<file path="config.mk">
export PLATFORM = ihp-sg13g2
export DESIGN_NAME = sig_input_conditioner_flat
export DESIGN_NICKNAME = d
export VERILOG_FILES = /design/src/rtl/sig_input_conditioner_if.sv /design/src/rtl/sig_input_conditioner.sv /design/src/flat_wrapper.sv
export SDC_FILE = /design/constraint.sdc
export NUM_CORES = 1
export LEC_CHECK = 0
export BUFFER_PORTS_ARGS = -buffer_cell sg13g2_buf_1
export CAP_MARGIN = 20
export CELL_PAD_IN_SITES_DETAIL_PLACEMENT = 1
export CELL_PAD_IN_SITES_GLOBAL_PLACEMENT = 1
export CORE_MARGIN = 30
export CORE_UTILIZATION = 25
export CTS_BUF_LIST = sg13g2_buf_8
export CTS_CLUSTER_DIAMETER = 150
export DETAILED_ROUTE_END_ITERATION = 12
export PLACE_DENSITY = 0.57
export REMOVE_ABC_BUFFERS = 1
export SKIP_LAST_GASP = 1
export SLEW_MARGIN = 20
export SYNTH_ARGS = -nofsm -noshare
export SYNTH_HDL_FRONTEND = slang
export SYNTH_SLANG_ARGS = --single-unit
</file>
<file path="constraint.sdc">
create_clock -name clk -period 1 [get_ports clk]
set_input_delay 0.05 -clock clk [delete_from_list [all_inputs] [get_ports clk]]
set_output_delay 0.05 -clock clk [all_outputs]
set_load 0.01 [all_outputs]
</file>
<file path="src/rtl/sig_input_conditioner_if.sv">
// rtl/sig_input_conditioner_if.sv - button conditioner signal bundle
// master = IOCtrl/test side driving raw levels and clears; slave = conditioner.
interface sig_input_conditioner_if #(
  parameter int NUM_SIG = 3
);
  logic [NUM_SIG-1:0] sigIn;
  logic [NUM_SIG-1:0] stickyClr;
  logic [NUM_SIG-1:0] sigLevel;
  logic [NUM_SIG-1:0] sigRise;
  logic [NUM_SIG-1:0] sigFall;
  logic [NUM_SIG-1:0] sigSticky;

  modport master (
    output sigIn,
    output stickyClr,
    input  sigLevel,
    input  sigRise,
    input  sigFall,
    input  sigSticky
  );

  modport slave (
    input  sigIn,
    input  stickyClr,
    output sigLevel,
    output sigRise,
    output sigFall,
    output sigSticky
  );
endinterface

</file>
<file path="src/rtl/sig_input_conditioner.sv">
// rtl/sig_input_conditioner.sv - per-channel sync, debounce, edge pulses and sticky press latch
// Optional auto-repeat of sigRise while held is enabled by defining SIG_AUTOREPEAT_EN.
module sig_input_conditioner #(
  parameter int NUM_SIG         = 3,
  parameter int DEBOUNCE_CYCLES = 16,
  parameter int REPEAT_DELAY    = 64,
  parameter int REPEAT_PERIOD   = 16
) (
  input  logic                    clk,
  input  logic                    rst,
  sig_input_conditioner_if.slave  bus
);

  localparam int CNT_W   = $clog2(DEBOUNCE_CYCLES + 1);
  localparam int RPT_MAX = (REPEAT_DELAY > REPEAT_PERIOD) ? REPEAT_DELAY : REPEAT_PERIOD;

  if (DEBOUNCE_CYCLES < 2 || REPEAT_DELAY < 1 || REPEAT_PERIOD < 1 || RPT_MAX < 1) begin : g_bad_param
    $error("sig_input_conditioner: illegal parameter value");
  end

  typedef enum logic [1:0] {
    S_LO,
    S_CHK_HI,
    S_HI,
    S_CHK_LO
  } state_t;

  state_t             state_q [NUM_SIG];
  state_t             state_d [NUM_SIG];
  logic [CNT_W-1:0]   cnt_q   [NUM_SIG];
  logic [CNT_W-1:0]   cnt_d   [NUM_SIG];

  logic [NUM_SIG-1:0] sync1_q, sync1_d;
  logic [NUM_SIG-1:0] sync2_q, sync2_d;
  logic [NUM_SIG-1:0] level_q, level_d;
  logic [NUM_SIG-1:0] rise_q, rise_d;
  logic [NUM_SIG-1:0] fall_q, fall_d;
  logic [NUM_SIG-1:0] sticky_q, sticky_d;

`ifdef SIG_AUTOREPEAT_EN
  localparam int RPT_W = $clog2(RPT_MAX + 1);

  logic [RPT_W-1:0]   rpt_q [NUM_SIG];
  logic [RPT_W-1:0]   rpt_d [NUM_SIG];
  // Set once the first (REPEAT_DELAY) pulse has fired; later pulses use REPEAT_PERIOD.
  logic [NUM_SIG-1:0] rep_q, rep_d;
`endif

  always_comb begin
    sync1_d = bus.sigIn;
    sync2_d = sync1_q;
    level_d = level_q;
    rise_d  = '0;
    fall_d  = '0;
    for (int i = 0; i < NUM_SIG; i++) begin
      state_d[i] = state_q[i];
      cnt_d[i]   = cnt_q[i];
`ifdef SIG_AUTOREPEAT_EN
      rpt_d[i]   = '0;
      rep_d[i]   = 1'b0;
`endif
      case (state_q[i])
        S_LO: begin
          if (sync2_q[i]) begin
            state_d[i] = S_CHK_HI;
            cnt_d[i]   = CNT_W'(1);
          end else begin
            cnt_d[i]   = '0;
          end
        end
        S_CHK_HI: begin
          if (!sync2_q[i]) begin
            state_d[i] = S_LO;
            cnt_d[i]   = '0;
          end else if (cnt_q[i] == CNT_W'(DEBOUNCE_CYCLES - 1)) begin
            state_d[i] = S_HI;
            cnt_d[i]   = '0;
            level_d[i] = 1'b1;
            rise_d[i]  = 1'b1;
          end else if (cnt_q[i] != CNT_W'(DEBOUNCE_CYCLES)) begin
            cnt_d[i]   = cnt_q[i] + CNT_W'(1);
          end
        end
        S_HI: begin
          if (!sync2_q[i]) begin
            state_d[i] = S_CHK_LO;
            cnt_d[i]   = CNT_W'(1);
          end
`ifdef SIG_AUTOREPEAT_EN
          else if ((!rep_q[i] && rpt_q[i] == RPT_W'(REPEAT_DELAY - 1)) ||
                   ( rep_q[i] && rpt_q[i] == RPT_W'(REPEAT_PERIOD - 1))) begin
            rise_d[i] = 1'b1;
            rpt_d[i]  = '0;
            rep_d[i]  = 1'b1;
          end else begin
            rpt_d[i]  = rpt_q[i] + RPT_W'(1);
            rep_d[i]  = rep_q[i];
          end
`endif
        end
        S_CHK_LO: begin
          if (sync2_q[i]) begin
            state_d[i] = S_HI;
            cnt_d[i]   = '0;
          end else if (cnt_q[i] == CNT_W'(DEBOUNCE_CYCLES - 1)) begin
            state_d[i] = S_LO;
            cnt_d[i]   = '0;
            level_d[i] = 1'b0;
            fall_d[i]  = 1'b1;
          end else if (cnt_q[i] != CNT_W'(DEBOUNCE_CYCLES)) begin
            cnt_d[i]   = cnt_q[i] + CNT_W'(1);
          end
        end
        default: begin
          state_d[i] = S_LO;
          cnt_d[i]   = '0;
        end
      endcase
    end
    // A new press sets the latch even when IOCtrl clears in the same cycle.
    sticky_d = rise_d | (sticky_q & ~bus.stickyClr);
  end

  always_ff @(posedge clk) begin
    if (rst) begin
      sync1_q  <= '0;
      sync2_q  <= '0;
      level_q  <= '0;
      rise_q   <= '0;
      fall_q   <= '0;
      sticky_q <= '0;
      for (int i = 0; i < NUM_SIG; i++) begin
        state_q[i] <= S_LO;
        cnt_q[i]   <= '0;
`ifdef SIG_AUTOREPEAT_EN
        rpt_q[i]   <= '0;
`endif
      end
`ifdef SIG_AUTOREPEAT_EN
      rep_q    <= '0;
`endif
    end else begin
      sync1_q  <= sync1_d;
      sync2_q  <= sync2_d;
      level_q  <= level_d;
      rise_q   <= rise_d;
      fall_q   <= fall_d;
      sticky_q <= sticky_d;
      for (int i = 0; i < NUM_SIG; i++) begin
        state_q[i] <= state_d[i];
        cnt_q[i]   <= cnt_d[i];
`ifdef SIG_AUTOREPEAT_EN
        rpt_q[i]   <= rpt_d[i];
`endif
      end
`ifdef SIG_AUTOREPEAT_EN
      rep_q    <= rep_d;
`endif
    end
  end

  assign bus.sigLevel  = level_q;
  assign bus.sigRise   = rise_q;
  assign bus.sigFall   = fall_q;
  assign bus.sigSticky = sticky_q;

endmodule
</file>
<file path="src/flat_wrapper.sv">
// flat-port wrapper written by rule: the top's interface ports become plain ports
module sig_input_conditioner_flat 
#(
  parameter int NUM_SIG         = 3,
  parameter int DEBOUNCE_CYCLES = 16,
  parameter int REPEAT_DELAY    = 64,
  parameter int REPEAT_PERIOD   = 16
)
  (clk, rst, bus_sigIn, bus_stickyClr, bus_sigLevel, bus_sigRise, bus_sigFall, bus_sigSticky);
  sig_input_conditioner_if #(.NUM_SIG(NUM_SIG)) bus_i ();
  input  logic clk;
  input  logic rst;
  input wire logic [$bits(bus_i.sigIn)-1:0] bus_sigIn;
  input wire logic [$bits(bus_i.stickyClr)-1:0] bus_stickyClr;
  output wire logic [$bits(bus_i.sigLevel)-1:0] bus_sigLevel;
  output wire logic [$bits(bus_i.sigRise)-1:0] bus_sigRise;
  output wire logic [$bits(bus_i.sigFall)-1:0] bus_sigFall;
  output wire logic [$bits(bus_i.sigSticky)-1:0] bus_sigSticky;
  assign bus_i.sigIn = bus_sigIn;
  assign bus_i.stickyClr = bus_stickyClr;
  assign bus_sigLevel = bus_i.sigLevel;
  assign bus_sigRise = bus_i.sigRise;
  assign bus_sigFall = bus_i.sigFall;
  assign bus_sigSticky = bus_i.sigSticky;
  sig_input_conditioner #(.NUM_SIG(NUM_SIG), .DEBOUNCE_CYCLES(DEBOUNCE_CYCLES), .REPEAT_DELAY(REPEAT_DELAY), .REPEAT_PERIOD(REPEAT_PERIOD)) u_core (.clk(clk), .rst(rst), .bus(bus_i));
endmodule
</file>
# Word-level counts from Yosys, hierarchy flattened
# Memory sizes are Yosys's and may differ from the RTL's.
# Index checks and enable logic that the tools add are counted.
# W data, S select, Z words.
dict set report op_classes {
  n_addsub 3
  eq_ne 27
  mux 75
  bitwise 12
  reduce_logical 12
}
# op n
set op_table {}
lappend op_table {{$mux W5} 18}
lappend op_table {{$pmux W5 S4} 3}
lappend op_table {{$mux W2} 21}
lappend op_table {{$mux W1} 27}
lappend op_table {{$pmux W2 S4} 3}
lappend op_table {{$ne A2 B1 Y1 const B} 9}
lappend op_table {{$add A5 B1 Y5 const B} 3}
lappend op_table {{$eq A5 B4 Y1 const B} 3}
lappend op_table {{$ne A5 B5 Y1 const B} 3}
lappend op_table {{$reduce_and A5 Y1} 3}
lappend op_table {{$eq A2 B2 Y1 const B} 6}
lappend op_table {{$reduce_or A3 Y1} 3}
lappend op_table {{$eq A2 B1 Y1 const B} 3}
lappend op_table {{$logic_not A2 Y1} 3}
lappend op_table {{$ne A2 B2 Y1 const B} 3}
lappend op_table {{$or A1 B1 Y1} 6}
lappend op_table {{$pmux W1 S2} 3}
lappend op_table {{$reduce_bool A2 Y1} 3}
lappend op_table {{$and A3 B3 Y3} 1}
lappend op_table {{$not A1 Y1} 3}
lappend op_table {{$not A3 Y3} 1}
lappend op_table {{$or A3 B3 Y3} 1}
dict set report totals {
  register_bits 18
  ramBits 21
  in_bits 8
  n_memories 2
}
# name depth word_bits read_ports rd_clocked_by_memory_dff write_ports line
set memory_table {}
lappend memory_table {u_core.cnt_q 3 5 3 0 3 sig_input_conditioner.sv:30} ;# logic [CNT_W-1:0] cnt_q [NUM_SIG];
lappend memory_table {u_core.state_q 3 2 3 0 3 sig_input_conditioner.sv:28} ;# state_t state_q [NUM_SIG];

# Longest topological paths before layout
# An unclocked memory read counts as a cell.
dict set report logic_depth {
  depth_word 7
  ltp_mapped 5
}

# Worst setup path before layout
# No wires, ideal clock.
dict set report synth_timing {
  path_kind {register to register}
  startpoint {memory u_core.cnt_q[0][11] (netlist name)}
  endpoint {register u_core.level_q[2] (netlist: u_core.bus.sigLevel[2])}
  t_arrival_ps 709
  t_required_ps 874
  path_slack_ps 165
  path_stages_with_launch 5
  n_path_buf 0
  period_less_slack_ps 835
  cell_sequence {dfrbpq_1 nand4_1 nor4_1 o21ai_1 a21oi_1}
}
# item line
set synth_rtl {}
lappend synth_rtl {{start, declared} sig_input_conditioner.sv:30}
lappend synth_rtl {{end signal, assigned} sig_input_conditioner.sv:145} ;# level_q <= level_d;
lappend synth_rtl {{end, declared} sig_input_conditioner.sv:35} ;# logic [NUM_SIG-1:0] level_q, level_d;

==> metrics <==
Post-Place Setup Slack=0.06018 ns; # diodes=0; crit path launch type=flip-flop; Final Util=31.13%; CP required=1.04 ns; cell area after synthesis=0.003268 mm2; vias in the first global route=1557; CP Buf/Inv Count=1; antenna violation net count after detailed routing=0; port bufs=19; largest stage delay on the critical path=0.21 ns; Top Usage Layer GRT=Metal2; max_slew headroom=91.12%; Pwr Total=3.294 mW; die area=0.03039 mm2; Post-Synthesis Cells=188; global-route wire length before repair=9.352 mm; final wirelength=5.744 mm; Tmin final=0.9063 ns; Max Clock Skew=0.001859 ns; clock sink count=39; TritonCTS clock tree=built; global routing Metal3 resource utilization=4.774%; largest net degree at the start of global routing=9; Vias=1411; routed len/inst=21.35 um; worst skew pair latency=0.17 ns; Final WS setup=0.09370 ns; Fin Hold WS=0.02596 ns; Tcrit/Tclk final=90.63%; Detailed Routing Iterations Pass 1=4; Placer Congestion=0.4775; Tap Count=0; Fmax=1103 MHz; Synth warnings=3; unrepaired setup endpoints after global routing=true; Cell Pwr Density=820.4 mW/mm2; vias per inst=5.245; top cell family by delay on the critical path=simple AND/OR/NAND/NOR gates; Cell Count, Final, Fillers Out=269; Arr. time, crit path=0.95 ns; area grow syn2layout=22.88%; row cnt=30; CTS root buffer=buf_8; Least-Margin Pin Slew=0.2226 ns; worst-path cell chain=nand4_1 -> buf_1 -> nor2b_2 -> nand3_1 -> a21oi_1; Hold Crit Class=in -> reg; DRT iter0 DRCs=40; die width=174.3 um; CP max FO=4; Metal2 GRT Util=6.286%; DRC=0; GR Layer Usage Metal4=0%; die height=174.3 um; synth unique cells=22; leak pwr=544.6 nW; Avg Inst Size Synth=17.38 um2; Clock Tree Buf Depth=2; post-DP HPWL=4.471 mm; Seq/Total Area, Yosys=58.47%; slowest library cell on the worst path=dfrbpq_1; final net count=278; grt total ovfl=0; Hold Violations, Final=0; Setup crit end kind=flip-flop; synthesis-stage register bit count=39; final setup violation count=0; # placed instances=257; share of layout cells above drive strength 1=5.576%; Total Routing Usage GR=2.727%; status=finished, final reports clean; Pins Over Slew Limit=0; max-fanout violation count=0; CTS Buf Count=9; Worst VDD drop=0.01468 V; Worst-path clk slew=0.03 ns; initial core utilization=25.33%; Ports=20; H-tree depth=3; commonest non-fill, non-tap cells in the layout=39 x dfrbpq_1, 39 x tiehi, 38 x buf_1, 21 x nor2_1; initial antenna violation count=0; core area=0.01290 mm2; Max-Cap Viols=0; hold buffer count at cts=0; WS Path Type=reg -> reg; Main synth FF type=dfrbpq_1
## per-stage QoR
step,cell area [um2],TNS [ns]
2_1_floorplan,3491,0
3_3_place_gp,3761,0
3_5_place_dp,3761,0
4_1_cts,3979,0
5_1_grt,4015,-0.009740
6_report,4015,0
## synth_stat cells, drive strengths merged (3+ instances only)
library cell,instances,area [um2]
nor3,6,54.43
nor2,21,152.4
and2,3,27.22
nand4,3,32.66
xor2,4,58.06
inv,12,65.32
nand2b,5,50.80
nor2b,17,154.2
a21oi,12,108.9
nor4,9,97.98
nand2,14,101.6
a22oi,11,119.3
xnor2,8,116.1
nand3,5,45.36
buf,6,52.62
o21ai,11,99.79
dfrbpq,39,1911
## flip-flops by register name (all words and copies together), names as in the netlist
name	flops
u_core.sync1_q	3
u_core.bus.sigSticky	3
u_core.bus.sigLevel	3
u_core.sync2_q	3
u_core.bus.sigFall	3
u_core.bus.sigRise	3
u_core.state_q	6
u_core.cnt_q	15
## routing by layer
layer	wire (um)	share of wire, %
Metal5	0	0
Metal2	3059	53
Metal4	28	0.49
Metal3	2656	46
## final cells by class
type | instances | area [um2]
clock buffer | 9 | 212.3
clock inverter | 1 | 5.443
fill | 940 | 8885
inverter | 12 | 65.32
multi-input combinational | 130 | 1254
sequential | 39 | 1911
tie | 39 | 283.0
timing repair buffer | 39 | 284.9
## report_power, final
part,switching (mW),total [mW],internal (mW)
Clock,0.405,1.07,0.663
Sequential,0.0107,2.15,2.14
Combinational,0.0503,0.0795,0.0292
Total,0.466,3.29,2.83
## final timing paths
| path | from | end | slack (ns) | depth (start not counted) |
|---|---|---|---|---|
| min reg2reg | u_core.sync1_q[0] | u_core.sync2_q[0] | 0.26 | 1 |
| min | bus_sigIn[1] | u_core.sync1_q[1] | 0.03 | 2 |
| max | u_core.cnt_q[0][3] | u_core.bus.sigSticky[0] | 0.09 | 5 |
| max reg2reg | u_core.cnt_q[0][3] | u_core.bus.sigSticky[0] | 0.09 | 5 |
## timing repair
item	in CTS	in global routing
resized for setup	0	4
setup buffers	0	2
setup endpoints to repair	0	6
## kinds of logic (layout without fill, tap and decap cells)
family	after synthesis	in the layout	synth area share [%]
simple gates	84	84	22.32
flops	39	39	58.47
compound gates	34	34	10.04
buf+inv	18	61	3.610
xor+xnor	12	12	5.331
other cells	1	39	0.2221
No activity file was read; power rests on OpenSTA's default activity.
